$ cat config.mk
export PLATFORM = asap7
export DESIGN_NAME = uart_tx_arbiter
export DESIGN_NICKNAME = d
export VERILOG_FILES = /design/src/rtl/uart_tx_arbiter.sv
export SDC_FILE = /design/constraint.sdc
export NUM_CORES = 1
export LEC_CHECK = 0
export BUFFER_PORTS_ARGS = -buffer_cell BUFx2_ASAP7_75t_R
export CAP_MARGIN = 20
export CORE_UTILIZATION = 30
export CORNER = BC
export CTS_CLUSTER_DIAMETER = 25
export DETAILED_ROUTE_END_ITERATION = 10
export PLACE_DENSITY_LB_ADDON = 0.3
export SKIP_LAST_GASP = 1
export SLEW_MARGIN = 40
export SYNTH_ARGS = -nofsm -noshare
export SYNTH_HDL_FRONTEND = slang
export SYNTH_SLANG_ARGS = --single-unit
$ cat constraint.sdc
# times in ps, capacitances in fF
create_clock -name clk -period 281 [get_ports clk]
set_input_delay 56.2 -clock clk [delete_from_list [all_inputs] [get_ports clk]]
set_output_delay 56.2 -clock clk [all_outputs]
set_load 2 [all_outputs]
$ cat src/rtl/uart_tx_arbiter.sv
// uart_tx_arbiter
// Round-robin, packet-locked arbiter that lets several message sources share
// the single push port of the UART TX FIFO. A source is granted for a whole
// packet (up to its 'last' byte), so bytes from different sources never
// interleave. A watchdog evicts an owner that stops making progress, and an
// owner that drops its request mid-packet is treated as an abort.
module uart_tx_arbiter #(
  parameter int NUM_REQ     = 3,
  parameter int TIMEOUT_CYC = 1000,
  parameter int CNT_W       = 10
) (
  input  logic                 clk,
  input  logic                 reset_n,
  input  logic [NUM_REQ-1:0]   req,
  input  logic [NUM_REQ-1:0]   req_valid,
  input  logic [NUM_REQ-1:0]   req_last,
  input  logic [8*NUM_REQ-1:0] req_data,
  output logic [NUM_REQ-1:0]   req_ready,
  output logic [NUM_REQ-1:0]   grant,
  input  logic                 tx_full,
  output logic                 tx_push,
  output logic [7:0]           tx_push_data,
  output logic                 busy,
  output logic                 pkt_done,
  output logic                 timeout_err
);

  localparam int                 OW             = (NUM_REQ > 1) ? $clog2(NUM_REQ) : 1;
  localparam logic [CNT_W-1:0]   WDOG_LAST      = CNT_W'(TIMEOUT_CYC - 1);
  localparam logic [CNT_W-1:0]   WDOG_ONE       = {{(CNT_W-1){1'b0}}, 1'b1};
  localparam logic [NUM_REQ-1:0] GRANT_ONE      = {{(NUM_REQ-1){1'b0}}, 1'b1};
  localparam logic [OW-1:0]      LAST_OWNER_RST = OW'(NUM_REQ - 1);

  typedef enum logic [0:0] {
    ST_IDLE = 1'b0,
    ST_XFER = 1'b1
  } state_t;

  state_t               state_q, state_d;
  logic [NUM_REQ-1:0]   grant_q, grant_d;
  logic [OW-1:0]        owner_q, owner_d;
  logic [OW-1:0]        last_owner_q, last_owner_d;
  logic [CNT_W-1:0]     wdog_q, wdog_d;
  logic                 busy_q, busy_d;
  logic                 pkt_done_q, pkt_done_d;
  logic                 timeout_err_q, timeout_err_d;

  logic                 own_req_s;
  logic                 own_valid_s;
  logic                 own_last_s;
  logic [7:0]           own_data_s;
  logic                 ready_ok_s;
  logic                 hs_s;

  logic                 pick_found_s;
  logic [OW-1:0]        pick_idx_s;
  logic [OW-1:0]        cand_idx_s;
  int                   cand_s;

  // Select the current owner's request, valid, last and data lanes (grant is one-hot or zero).
  always_comb begin
    own_req_s   = 1'b0;
    own_valid_s = 1'b0;
    own_last_s  = 1'b0;
    own_data_s  = 8'h00;
    for (int i = 0; i < NUM_REQ; i++) begin
      own_req_s   = own_req_s   | (grant_q[i] & req[i]);
      own_valid_s = own_valid_s | (grant_q[i] & req_valid[i]);
      own_last_s  = own_last_s  | (grant_q[i] & req_last[i]);
      own_data_s  = own_data_s  | (req_data[8*i +: 8] & {8{grant_q[i]}});
    end
  end

  // The FIFO sees full and push in the same cycle, so ready is a pure function of tx_full.
  assign ready_ok_s   = (state_q == ST_XFER) & own_req_s & ~tx_full;
  assign hs_s         = ready_ok_s & own_valid_s;
  assign req_ready    = grant_q & {NUM_REQ{ready_ok_s}};
  assign tx_push      = hs_s;
  assign tx_push_data = own_data_s;

  assign grant       = grant_q;
  assign busy        = busy_q;
  assign pkt_done    = pkt_done_q;
  assign timeout_err = timeout_err_q;

  // Rotating search: first requester after the previous owner, wrapping around.
  always_comb begin
    pick_found_s = 1'b0;
    pick_idx_s   = {OW{1'b0}};
    cand_s       = 0;
    cand_idx_s   = {OW{1'b0}};
    for (int k = 1; k <= NUM_REQ; k++) begin
      cand_s     = (int'(last_owner_q) + k) % NUM_REQ;
      cand_idx_s = OW'(cand_s);
      if (!pick_found_s && req[cand_idx_s]) begin
        pick_found_s = 1'b1;
        pick_idx_s   = cand_idx_s;
      end else begin
        pick_found_s = pick_found_s;
      end
    end
  end

  // Next-state logic: grant on request, release on last byte, abort or watchdog expiry.
  always_comb begin
    state_d       = state_q;
    grant_d       = grant_q;
    owner_d       = owner_q;
    last_owner_d  = last_owner_q;
    wdog_d        = wdog_q;
    pkt_done_d    = 1'b0;
    timeout_err_d = 1'b0;
    case (state_q)
      ST_IDLE: begin
        wdog_d = {CNT_W{1'b0}};
        if (pick_found_s) begin
          state_d = ST_XFER;
          grant_d = GRANT_ONE << pick_idx_s;
          owner_d = pick_idx_s;
        end else begin
          state_d = ST_IDLE;
          grant_d = {NUM_REQ{1'b0}};
        end
      end
      ST_XFER: begin
        if (!own_req_s) begin
          // Owner withdrew its request before the last byte: abort wins over valid.
          state_d       = ST_IDLE;
          grant_d       = {NUM_REQ{1'b0}};
          last_owner_d  = owner_q;
          wdog_d        = {CNT_W{1'b0}};
          timeout_err_d = 1'b1;
        end else if (hs_s) begin
          // A transferred byte always restarts the watchdog, even on its final count.
          wdog_d = {CNT_W{1'b0}};
          if (own_last_s) begin
            state_d      = ST_IDLE;
            grant_d      = {NUM_REQ{1'b0}};
            last_owner_d = owner_q;
            pkt_done_d   = 1'b1;
          end else begin
            state_d = ST_XFER;
          end
        end else if (wdog_q == WDOG_LAST) begin
          state_d       = ST_IDLE;
          grant_d       = {NUM_REQ{1'b0}};
          last_owner_d  = owner_q;
          wdog_d        = {CNT_W{1'b0}};
          timeout_err_d = 1'b1;
        end else begin
          // FIFO-full stalls count as idle cycles too.
          wdog_d = wdog_q + WDOG_ONE;
        end
      end
      default: begin
        state_d      = ST_IDLE;
        grant_d      = {NUM_REQ{1'b0}};
        owner_d      = {OW{1'b0}};
        last_owner_d = LAST_OWNER_RST;
        wdog_d       = {CNT_W{1'b0}};
      end
    endcase
    busy_d = (state_d == ST_XFER);
  end

  // State and registered outputs; reset abandons any packet in flight.
  always_ff @(posedge clk or negedge reset_n) begin
    if (!reset_n) begin
      state_q       <= ST_IDLE;
      grant_q       <= {NUM_REQ{1'b0}};
      owner_q       <= {OW{1'b0}};
      last_owner_q  <= LAST_OWNER_RST;
      wdog_q        <= {CNT_W{1'b0}};
      busy_q        <= 1'b0;
      pkt_done_q    <= 1'b0;
      timeout_err_q <= 1'b0;
    end else begin
      state_q       <= state_d;
      grant_q       <= grant_d;
      owner_q       <= owner_d;
      last_owner_q  <= last_owner_d;
      wdog_q        <= wdog_d;
      busy_q        <= busy_d;
      pkt_done_q    <= pkt_done_d;
      timeout_err_q <= timeout_err_d;
    end
  end

endmodule

* Word-level counts from Yosys, hierarchy flattened
Index checks and enable logic that the tools add are counted.
Cells by class: add/subtract/negate cells 4, $mul 0, div/mod/pow operators 3, $lt $le $gt $ge 3, equality and inequality tests 5, shift operators 1, multiplexer cells 40, bitwise logic cells 26, reduce and logical (&&, ||, !) cells 7
Operator list (count):
- modulo 32 x 3 -> 32 bit, second input constant | 3
- 2-to-1 mux 10 bit | 3
- AND 8 bit | 3
- case mux 10 bit (2 select lines) | 1
- 2-to-1 mux 1 bit | 19
- bitwise OR 8 bit | 2
- 2-to-1 mux 3 bit | 5
- 2-to-1 mux 2 bit | 7
- AND 1 bit | 12
- adder 10 x 1 -> 10 bit, second input constant | 1
- equality test 10 bit, second input constant | 1
- less-than comparator 2 x 3 -> 1 bit, second input constant | 3
- != test 4 x 3 -> 1 bit, second input constant | 2
- adder 2 x 2 -> 3 bit, second input constant | 2
- binary-select mux 1 bit (select 2 bit) | 3
- != test 3 x 2 -> 1 bit, second input constant | 2
- bitwise OR 1 bit | 6
- case mux 3 bit (2 select lines) | 1
- AND reduction 2 bit | 2
- adder 2 x 1 -> 3 bit, second input constant | 1
- AND 3 bit | 1
- AND reduction 3 bit | 1
- << shifter 1 x 2 -> 3 bit, first input constant | 1
- logical AND 1 bit | 2
- other kinds (3) | 5
Word-level totals: register bits after elaboration 20, latch bits 0, RAM bits 0, memory bits (read-only) 0, bits of input ports 36, output and inout port bits 18, logic and storage cells 96, memories kept 0

* Depth between registers and ports, before layout
Gate-level depths: netlist of the first run.
depth after elaboration 14, depth in mapped cells 6, gate-level depth less buffers 6

* Worst setup path after synthesis of the first run
OpenSTA, ideal clock, no wires.
kind input-to-output, start input req_valid[2], end output tx_push, data arrival time 132.5 ps, required time 224.8 ps, slack 92.3 ps, stages 4, path buffers 0, path through INVx1 > OA222x2 > OR4x2 > INVx2
On the way: longest elaborated chain between the ends 3
Ends and longest elaborated chain:
- start: declaration | line 15 | input logic [NUM_REQ-1:0] req_valid,
- AND 1 bit | line 68 | own_valid_s = own_valid_s | (grant_q[i] & req_valid[i]);
- bitwise OR 1 bit | line 68
- AND 1 bit | line 76 | assign hs_s = ready_ok_s & own_valid_s;
- end: declaration | line 21 | output logic tx_push,
No other way between the ends.

* Final worst setup path of the first run
start register grant_q[0], in the netlist grant[0], end output tx_push
On the way: longest elaborated chain between the ends 6, elaborated cells on any way between the ends 9, those cells by class bitwise: 9
Ends and longest elaborated chain:
- start: declaration | line 40 | logic [NUM_REQ-1:0] grant_q, grant_d;
- start signal: assignment | line 170 | grant_q <= {NUM_REQ{1'b0}};
- start signal: assignment | line 179 | grant_q <= grant_d;
- AND 1 bit | line 67 | own_req_s = own_req_s | (grant_q[i] & req[i]);
- bitwise OR 1 bit (2 in a row) | line 67
- AND 1 bit (2 in a row) | line 75 | assign ready_ok_s = (state_q == ST_XFER) & own_req_s & ~tx_full;
- AND 1 bit * | line 76
Mark *: on every way between the ends. The rest lies on a longest branch, timed or not.

==> qor.txt, run 1 <==
Crit-path cells -> OA222x2 > OR4x2 > INVx2 > BUFx2
GPL Wtd Cong -> 0.498
Post-DP HPWL -> 348 um
Antenna Cells -> 0
Post-route minimum period -> 246 ps
Largest net degree at the start of global routing -> 21
Port-buffer cells -> 53
Clock share of power -> 12.7%
Num ports -> 54
Synthesized area -> 18.2 um^2
Number of global-route vias before repair -> 1417
Hold_ws -> 27.0 ps
Worst setup SP type -> flop
DRC errors left -> 0
Die Ht -> 9.78 um
Max-cap violations -> 0
GR Overflow Total -> 0
Cts hold-fix bufs -> 0
Internal power -> 0.000295 W
WS Path Type -> flop to primary output
Total Power -> 0.000496 W
Area growth syn-to-layout -> 36.4%
Clk slew on worst S/H paths -> 26 ps
Total core area -> 58.4 um^2
Postcts setup bufs -> 0
Worst EP arrival -> 189 ps
Slew Limit Fails -> 0
First-pass GRT wire length -> 673 um
Via count -> 1538
CP max stage cell -> DFFASRHQNx1
PostCTS Resize Cnt -> 0
Switching power -> 0.000200 W
Leak pwr -> 11.5 nW
DRT iter0 DRCs -> 18
TritonCTS Sinks -> 20
Layout Skew -> 3.63 ps
Fmax -> 4070 MHz
Filler instances -> 341
Yosys warns -> 1
Skew-Pair Late Insertion Delay -> 35 ps
Clock root cell -> BUFx2
Num CTS Buffers -> 3
Seq cells post-synth -> 20
Layout Cell Area excl Fill -> 24.8 um^2
Power per cell area -> 20000 mW/mm^2
Final worst path period share -> 87.4%
CTS tree -> done
Area of the multi-input gates -> 9.17 um^2
Status -> completed
Drt first pass iters -> 3
Switch share -> 40.4%
Endpoints failing hold -> 0
Fin util -> 42.4%
RSZ-0062 raised after global routing -> no
WL/cell -> 1.66 um
Chip width -> 9.78 um
Total negative setup slack -> 0 ps
Clk buf depth -> 2
Starting density of the core -> 31.1%
Maximum net fanout on the critical path -> 5
Slew of the pin with the lowest slew margin -> 65.2 ps
Final layout net count -> 239
Total track usage -> 5.43%
Layout cell share with drive strength beyond 1 -> 48.5%
Die ar. -> 95.7 um^2
DP Area -> 24.4 um^2
Row count -> 28
Final setup vio count -> 0
Cells after synthesis -> 128
Register area -> 7.58 um^2
WL final -> 428 um
Peak supply drop -> 3.82 mV
CP Data Required Time -> 225 ps
Slew headroom -> 79.6%
Logic pwr share -> 56.6%
Sequential share of power -> 30.7%
Register area share after synthesis -> 41.7%
Detail Route Antenna Nets -> 0
Htree depth -> 1
Worst path max stage delay -> 57 ps
Worst Hold Class -> input port to asynchronous set/reset pin
Synth unique cells -> 34
CP Capture Type -> primary output
Synthesized area per cell -> 0.142 um^2
Avg Vias per Cell -> 5.96
-- layout make-up --
cell class / count / share of cell area (%)
flip-flops and latches: 20 / 30.6
repair buffers: 56 / 16.7
well taps: 56 / 6.59
inverters: 22 / 4.00
clock buffers: 4 / 1.59
tie cells: 20 / 3.53
multi-input cells: 80 / 37.0
-- power groups by stage --
stage,Sequential [W],Combinational [W],Clock [W]
global route,0.000155,0.000292,0.0000667
CTS,0.000152,0.000282,0.0000651
detailed placement,0.000155,0.000281,0
finish,0.000152,0.000280,0.0000631
floorplan,0.000143,0.000219,0
global placement,0.000155,0.000282,0
-- sequential cells by signal (all words and copies together), names as in the netlist --
signal / cells
grant: 3
busy: 1
owner_q: 2
wdog_q: 10
last_owner_q: 2
timeout_err: 1
pkt_done: 1
-- cells in the final DEF, fill, tap and decap left out, types with 3 or more instances in the layout --
cell | netlist | final
DFFASRHQNx1 | 20 | 20
TIEHIx1 | 1 | 20
OR2x2 | 3 | 3
AO222x2 | 10 | 10
BUFx3 | 1 | 3
NAND2x1 | 6 | 6
NOR2x1 | 6 | 6
AND3x1 | 8 | 8
AND2x2 | 7 | 7
INVx1 | 20 | 20
OR3x1 | 8 | 8
AO21x1 | 4 | 4
BUFx2 | 4 | 56
OAI21x1 | 3 | 3
OA222x2 | 3 | 3
-- metrics by stage --
stage / setup WS, ps / cells
final: 35.4 / 258
after global routing: 29.3 / 258
after CTS: 34.0 / 258
after detailed placement: 55.3 / 254
after global placement: 56.5 / 254
after floorplan: 92.3 / 147
-- cell families (layout without fill, tap and decap cells) --
logic type	count (synthesis)	count (layout)	share of synthesized area, %
AO/OA/AOI/OAI	30	30	23.9
AND/OR/NAND/NOR	47	47	23.9
flip-flops	20	20	41.7
XOR/XNOR	3	3	2.65
buffers and inverters	27	82	7.54
other	1	20	0.241
-- worst paths after layout --
| kind | end | start | cells after the start | slack (ps) |
|---|---|---|---|---|
| min in group clk | owner_q[1]$_DFFE_PN0P_ | owner_q[1]$_DFFE_PN0P_ | 1 | 38 |
| worst min register to register | owner_q[1]$_DFFE_PN0P_ | owner_q[1]$_DFFE_PN0P_ | 1 | 38 |
| worst min-delay path | wdog_q[6]$_DFF_PN0_ | reset_n | 1 | 27 |
| max in group asynchronous | last_owner_q[1]$_DFFE_PN1P_ | reset_n | 1 | 221 |
| worst max-delay path | tx_push | grant[0]$_DFFE_PN0P_ | 4 | 35 |
| worst max register to register | wdog_q[8]$_DFF_PN0_ | busy$_DFF_PN0_ | 4 | 79 |
-- routing by layer --
| metal | vias to the layer above | track usage [%] | wire [um] |
|---|---|---|---|
| M2 | 790 | 11.9 | 161 |
| M5 | 0 | 3.10 | 50 |
| M4 | 50 | 1.97 | 33 |
| M7 | - | 0 | 0 |
| M6 | 0 | 0 | 0 |
| M1 | 596 | - | - |
| M3 | 102 | 9.88 | 183 |
-- synth_stat cells --
library cell	n	area (um^2)
AND2x2	7	0.612
AND3x1	8	0.700
AND3x2	1	0.102
AND4x1	1	0.102
AND5x1	1	0.117
AO21x1	4	0.350
AO21x2	1	0.102
AO222x2	10	1.75
AO22x1	1	0.131
AO32x1	1	0.117
AO33x2	1	0.146
AOI22x1	2	0.292
BUFx2	4	0.292
BUFx3	1	0.0875
DFFASRHQNx1	20	7.58
INVx1	20	0.875
INVx2	2	0.117
NAND2x1	6	0.525
NOR2x1	6	0.525
OA211x2	1	0.117
OA21x2	1	0.102
OA222x2	3	0.525
OA22x2	1	0.146
OA31x2	1	0.219
OAI21x1	3	0.350
OR2x2	3	0.262
OR3x1	8	0.700
OR3x4	2	0.262
OR4x1	2	0.204
OR4x2	1	0.117
OR5x1	1	0.117
TIEHIx1	1	0.0437
XNOR2x2	1	0.160
XOR2x2	2	0.321
-- critical path: cells and delay by family (launching register included) --
kind,cells,cell delay [ps]
compound gates,1,30
buf+inv,2,29
simple gates,1,38
flops,1,57
(Power assumes the default switching activity.)
==> run 2: changes to the inputs <==
--- a/config.mk
+++ b/config.mk
@@ -7,7 +7,7 @@
 export LEC_CHECK = 0
 export BUFFER_PORTS_ARGS = -buffer_cell BUFx2_ASAP7_75t_R
 export CAP_MARGIN = 20
-export CORE_UTILIZATION = 30
+export CORE_UTILIZATION = 54
 export CORNER = BC
 export CTS_CLUSTER_DIAMETER = 25
 export DETAILED_ROUTE_END_ITERATION = 10
==> qor.txt, run 2 (synthesis gave the netlist of run 1 again) <==
Layout cell share with drive strength beyond 1 -> 47.7% (-0.78 points)
Hold_ws -> 24.1 ps (-2.81 ps)
Slew of the pin with the lowest slew margin -> 65.0 ps (-0.129 ps)
Post-DP HPWL -> 347 um (-0.14%)
CP max stage cell -> DFFASRHQNx1
GR Overflow Total -> 0 (unchanged)
Slew headroom -> 79.7% (about the same)
Status -> completed
M4 usage -> 5.49% (+3.5 points)
WL/cell -> 1.74 um (+4.8%)
Layout Skew -> 3.11 ps (-0.518 ps)
CTS tree -> done
Die ar. -> 60.8 um^2 (-36%)
M3 global-route usage -> 18.0% (+8.1 points)
Num CTS Buffers -> 3 (unchanged)
Total negative setup slack -> 0 ps (unchanged)
Crit-path cells -> OA222x2 > OR4x2 > INVx2 > BUFx2
Worst EP arrival -> 191 ps (+2 ps)
Slew Limit Fails -> 0 (unchanged)
Row count -> 21 (-25%)
Top delay family on crit path -> flip-flops
PostCTS Resize Cnt -> 0 (unchanged)
Peak supply drop -> 13.1 mV (+240%)
Power per cell area -> 19900 mW/mm^2 (-0.55%)
Number of global-route vias before repair -> 1512 (+6.7%)
Final worst path period share -> 88.1% (+0.74 points)
Commonest non-fill, non-tap cell in the layout -> BUFx2
Fmax -> 4040 MHz (-0.84%)
DRT iter0 DRCs -> 62 (+44)
GPL Wtd Cong -> 0.550 (+10%)
First-pass GRT wire length -> 678 um (+0.74%)
Num ports -> 54 (unchanged)
Max reg flops -> 10 (unchanged)
Antenna Cells -> 0 (unchanged)
WL final -> 419 um (-2.1%)
Leak pwr -> 11.2 nW (-2.9%)
GRT busiest layer -> M3
Final setup vio count -> 0 (unchanged)
Chip width -> 7.80 um (-20%)
Worst Hold Class -> input port to asynchronous set/reset pin
Endpoints failing hold -> 0 (unchanged)
Setup crit start -> grant[0]$_DFFE_PN0P_
Clk buf depth -> 2 (unchanged)
WS Path Type -> flop to primary output
R2r startpoint -> grant[0]$_DFFE_PN0P_
DRC errors left -> 0 (unchanged)
Total Power -> 0.000477 W (-3.7%)
Postcts setup bufs -> 0 (unchanged)
Maximum net fanout on the critical path -> 5 (unchanged)
Clk slew on worst S/H paths -> 27 ps (about the same)
Total core area -> 32.5 um^2 (-44%)
Cts hold-fix bufs -> 0 (unchanged)
Htree depth -> 1 (unchanged)
Skew-Pair Late Insertion Delay -> 35 ps (about the same)
CP Capture Type -> primary output
Die Ht -> 7.80 um (-20%)
Final layout net count -> 236 (-1.3%)
RSZ-0062 raised after global routing -> no
Pre-CTS setup slack -> 55.6 ps (+0.230 ps)
Post-route minimum period -> 248 ps (+2.08 ps)
Port-buffer cells -> 53 (unchanged)
Detail Route Antenna Nets -> 0 (unchanged)
Avg Vias per Cell -> 6.55 (+9.8%)
Max-cap violations -> 0 (unchanged)
Drt first pass iters -> 4 (+1)
Clock root cell -> BUFx2
Largest net degree at the start of global routing -> 21 (unchanged)
CP Data Required Time -> 225 ps (about the same)
CP bufs+invs -> 2 (unchanged)
Worst setup SP type -> flop
Via count -> 1578 (+2.6%)
Largest Register -> wdog_q
Worst path max stage delay -> 58 ps (about the same)
Area growth syn-to-layout -> 32.1%
Commonest cells after routing, fill and taps aside -> BUFx2 (56), INVx1 (20), DFFASRHQNx1 (20), TIEHIx1 (20), AO222x2 (10)
M2 global-route usage -> 17.7% (+5.8 points)
Fin util -> 73.9% (+32 points)
TritonCTS Sinks -> 20 (unchanged)
Total track usage -> 8.68% (+3.2 points)
Starting density of the core -> 56.0% (+25 points)
Final critical-path setup slack -> 33.3 ps (-2.08 ps)
[run 2: metrics by stage]
step | cells | cell area [um^2]
CTS | 241 | 24.0
global placement | 237 | 23.7
global route | 241 | 24.0
finish | 241 | 24.0
detailed placement | 237 | 23.7
floorplan | 147 | 19.0
[run 2: layout make-up]
cell class	count	area [um^2]
clock inverters	1	0.0729
flip-flops and latches	20	7.58
repair buffers	53	3.86
multi-input cells	80	9.17
fillers	164	8.46
clock buffers	3	0.219
tie cells	20	0.875
well taps	42	1.22
inverters	22	0.991
[run 2: final timing paths]
| kind | to | slack [ps] | cells past startpoint |
|---|---|---|---|
| max | tx_push | 33 | 4 |
| min | wdog_q[9]$_DFF_PN0_ | 24 | 1 |
| max reg2reg | wdog_q[8]$_DFF_PN0_ | 45 | 5 |
| min reg2reg | owner_q[1]$_DFFE_PN0P_ | 39 | 1 |
| max in group asynchronous | last_owner_q[1]$_DFFE_PN1P_ | 222 | 1 |
| min in group clk | owner_q[1]$_DFFE_PN0P_ | 39 | 1 |
[run 2: routing by layer]
layer	vias up	wire length, um
M3	151	213
M7	-	0
M4	23	73
M1	590	-
M6	0	0
M2	814	122
M5	0	9
[run 2: worst reg2reg max path, delay by kind of cell, from the launching register on]
| family | cells | stage delay, ps |
|---|---|---|
| simple gates | 3 | 90 |
| buf+inv | 1 | 38 |
| compound gates | 1 | 38 |
| flops | 1 | 58 |
[run 2: where the power goes]
part	total, W	internal, W	switching, W	leakage (nW)
Sequential	0.000153	0.000115	0.0000381	2.11
Combinational	0.000273	0.000143	0.000130	8.90
Clock	0.0000518	0.0000166	0.0000353	0.179
Total	0.000477	0.000275	0.000203	11.2
==> run 3: changes to the inputs <==
--- a/config.mk
+++ b/config.mk
@@ -5,9 +5,10 @@
 export SDC_FILE = /design/constraint.sdc
 export NUM_CORES = 1
 export LEC_CHECK = 0
+export ABC_AREA = 1
 export BUFFER_PORTS_ARGS = -buffer_cell BUFx2_ASAP7_75t_R
 export CAP_MARGIN = 20
-export CORE_UTILIZATION = 54
+export CORE_UTILIZATION = 56
 export CORNER = BC
 export CTS_CLUSTER_DIAMETER = 25
 export DETAILED_ROUTE_END_ITERATION = 10
==> qor.txt, run 3 <==
Cells after synthesis -> 172 (+34%)
Avg Vias per Cell -> 5.93 (-9.4%)
R2r startpoint -> grant[2]$_DFFE_PN0P_
Register area share after synthesis -> 34.5% (-7.2 points)
Maximum net fanout on the critical path -> 13 (+8)
Number of global-route vias before repair -> 1611 (+6.5%)
Post-route minimum period -> 242 ps (-5.34 ps)
Total negative setup slack -> 0 ps (unchanged)
Switch share -> 49.9% (+7.4 points)
Postcts setup bufs -> 0 (unchanged)
CP Data Required Time -> 225 ps (about the same)
WL final -> 434 um (+3.6%)
Largest net degree at the start of global routing -> 21 (unchanged)
Final setup vio count -> 0 (unchanged)
RSZ-0062 raised after global routing -> no
Final worst path period share -> 86.2% (-1.9 points)
Status -> completed
M3 WL -> 180 um (-15%)
PostCTS Resize Cnt -> 0 (unchanged)
Synth Flop Type -> DFFASRHQNx1
Antenna Cells -> 0 (unchanged)
Commonest cells after routing, fill and taps aside -> BUFx2 (56), NAND2x1 (24), INVx1 (22)
Endpoints failing hold -> 0 (unchanged)
CP Capture Type -> primary output
Cts hold-fix bufs -> 0 (unchanged)
Slew headroom -> 72.2% (-7.5 points)
Count leader, synth -> NAND2x1
First-pass GRT wire length -> 732 um (+8.0%)
Leak pwr -> 13.0 nW (+16%)
Skew-Pair Late Insertion Delay -> 33 ps (-2 ps)
Sequential share of power -> 28.2% (-3.8 points)
Synth unique cells -> 31 (-8.8%)
Synthesized area -> 22.0 um^2 (+21%)
Port-buffer cells -> 53 (unchanged)
Slew of the pin with the lowest slew margin -> 88.9 ps (+23.9 ps)
Area growth syn-to-layout -> 26.0%
Ranking of synthesized cells by area -> DFFASRHQNx1 (35%), NAND2x1 (9.6%), NOR2x1 (8.0%)
Total core area -> 36.9 um^2 (+14%)
Worst setup SP type -> flop
Num CTS Buffers -> 3 (unchanged)
M4 routed WL -> 78 um (+6.8%)
Peak supply drop -> 4.09 mV (-69%)
Starting density of the core -> 59.6% (+3.6 points)
Worst Hold Class -> input port to asynchronous set/reset pin
Detail Route Antenna Nets -> 0 (unchanged)
Layout cell share with drive strength beyond 1 -> 33.3% (-14 points)
Leading cell types by count after synthesis -> NAND2x1 (24), INVx1 (22), DFFASRHQNx1 (20), NOR2x1 (20), OAI21x1 (12)
DRT M2 WL -> 166 um (+36%)
Final layout net count -> 281 (+19%)
Total track usage -> 8.26% (-0.42 points)
DRC errors left -> 0 (unchanged)
Slew Limit Fails -> 0 (unchanged)
DRT iter0 DRCs -> 35 (-44%)
CTS tree -> done
Clk buf depth -> 2 (unchanged)
Fmax -> 4130 MHz (+2.2%)
Pre-CTS setup slack -> 59.5 ps (+3.96 ps)
Internal power -> 0.000251 W (-8.8%)
Drt first pass iters -> 3 (-1)
Num ports -> 54 (unchanged)
Clk slew on worst S/H paths -> 23 ps (-4 ps)
Die Ht -> 8.26 um (+5.9%)
Switching power -> 0.000249 W (+23%)
Synthesized area per cell -> 0.128 um^2 (-10%)
Row count -> 22 (+4.8%)
Post-synth ARST share -> 100% (unchanged)
Clock share of power -> 9.0% (-1.9 points)
Post-DP HPWL -> 368 um (+6.1%)
TritonCTS Sinks -> 20 (unchanged)
Share of the synthesized area in the top cell type -> 34.5% (-7.2 points)
GR Overflow Total -> 0 (unchanged)
Total Power -> 0.000500 W (+4.7%)
Commonest non-fill, non-tap cell in the layout -> BUFx2
Power per cell area -> 18100 mW/mm^2 (-9.2%)
Yosys top cell by area -> DFFASRHQNx1
Reg-to-reg setup timing slack -> 59 ps (+14 ps)
Largest Register -> wdog_q
Clock root cell -> BUFx2
Via count -> 1702 (+7.9%)
Max reg flops -> 10 (unchanged)
Yosys warns -> 1 (unchanged)
Final critical-path setup slack -> 38.7 ps (+5.34 ps)
GPL Wtd Cong -> 0.538 (-2.1%)
Die ar. -> 68.3 um^2 (+12%)
Max-cap violations -> 0 (unchanged)
Seq cells post-synth -> 20 (unchanged)
Logic pwr share -> 62.8% (+5.7 points)
Chip width -> 8.26 um (+5.9%)
Setup crit start -> grant[1]$_DFFE_PN0P_
WS Path Type -> flop to primary output
Worst EP arrival -> 186 ps (-5 ps)
Layout Skew -> 2.65 ps (-0.465 ps)
Htree depth -> 1 (unchanged)
WL/cell -> 1.51 um (-13%)
-- run 3: path summary, 6_finish.rpt --
check	cells after the start	to
max	6	req_ready[1]
min	1	wdog_q[7]$_DFF_PN0_
max reg2reg	6	wdog_q[8]$_DFF_PN0_
min reg2reg	1	owner_q[0]$_DFFE_PN0P_
max in group asynchronous	1	last_owner_q[1]$_DFFE_PN1P_
min in group clk	1	owner_q[0]$_DFFE_PN0P_
-- run 3: area by class of cell --
class | instances | area (um^2)
multi-input cells | 116 | 12.3
fillers | 209 | 9.20
flip-flops and latches | 20 | 7.58
repair buffers | 53 | 3.86
inverters | 31 | 1.55
well taps | 44 | 1.28
tie cells | 20 | 0.875
clock buffers | 3 | 0.219
-- run 3: critical path: stages, from the launching register on --
cell	delay, ps
DFFASRHQNx1	59
INVx4	18
AOI22x1	16
AOI21x1	12
NAND2x2	18
NOR2x1	10
BUFx2	18
-- run 3: metrics by stage --
stage	cells	area, um^2	util, %	hold slack [ps]
6_report	287	27.7	75.1	28.3
3_5_place_dp	284	27.5	74.5	38.7
5_1_grt	287	27.7	75.1	27.1
3_3_place_gp	284	27.5	74.5	37.7
2_1_floorplan	191	22.8	-	30.4
4_1_cts	287	27.7	75.1	28.7
-- run 3: routing by layer --
| layer | vias up | track usage (%) | part of all wire (%) |
|---|---|---|---|
| M1 | 683 | - | - |
| M2 | 887 | 21.2 | 38 |
| M3 | 123 | 14.3 | 41 |
| M4 | 9 | 2.89 | 18 |
| M5 | 0 | 2.19 | 1.8 |
| M6 | 0 | 0 | 0 |
| M7 | - | 0 | 0 |
-- run 3: power groups by stage --
| stage | Clock (W) | Sequential [W] | Combinational [W] |
|---|---|---|---|
| global placement | 0 | 0.000143 | 0.000312 |
| detailed placement | 0 | 0.000144 | 0.000315 |
| finish | 0.0000452 | 0.000141 | 0.000314 |
| global route | 0.0000488 | 0.000143 | 0.000330 |
| floorplan | 0 | 0.000141 | 0.000257 |
| CTS | 0.0000461 | 0.000141 | 0.000315 |
-- run 3: cell families (layout without fill, tap and decap cells) --
group	count (synthesis)	count (layout)	share of synthesized area, %
simple gates	72	72	32.0
compound gates	44	44	24.1
buf+inv	35	87	9.22
flops	20	20	34.5
other cells	1	20	0.199
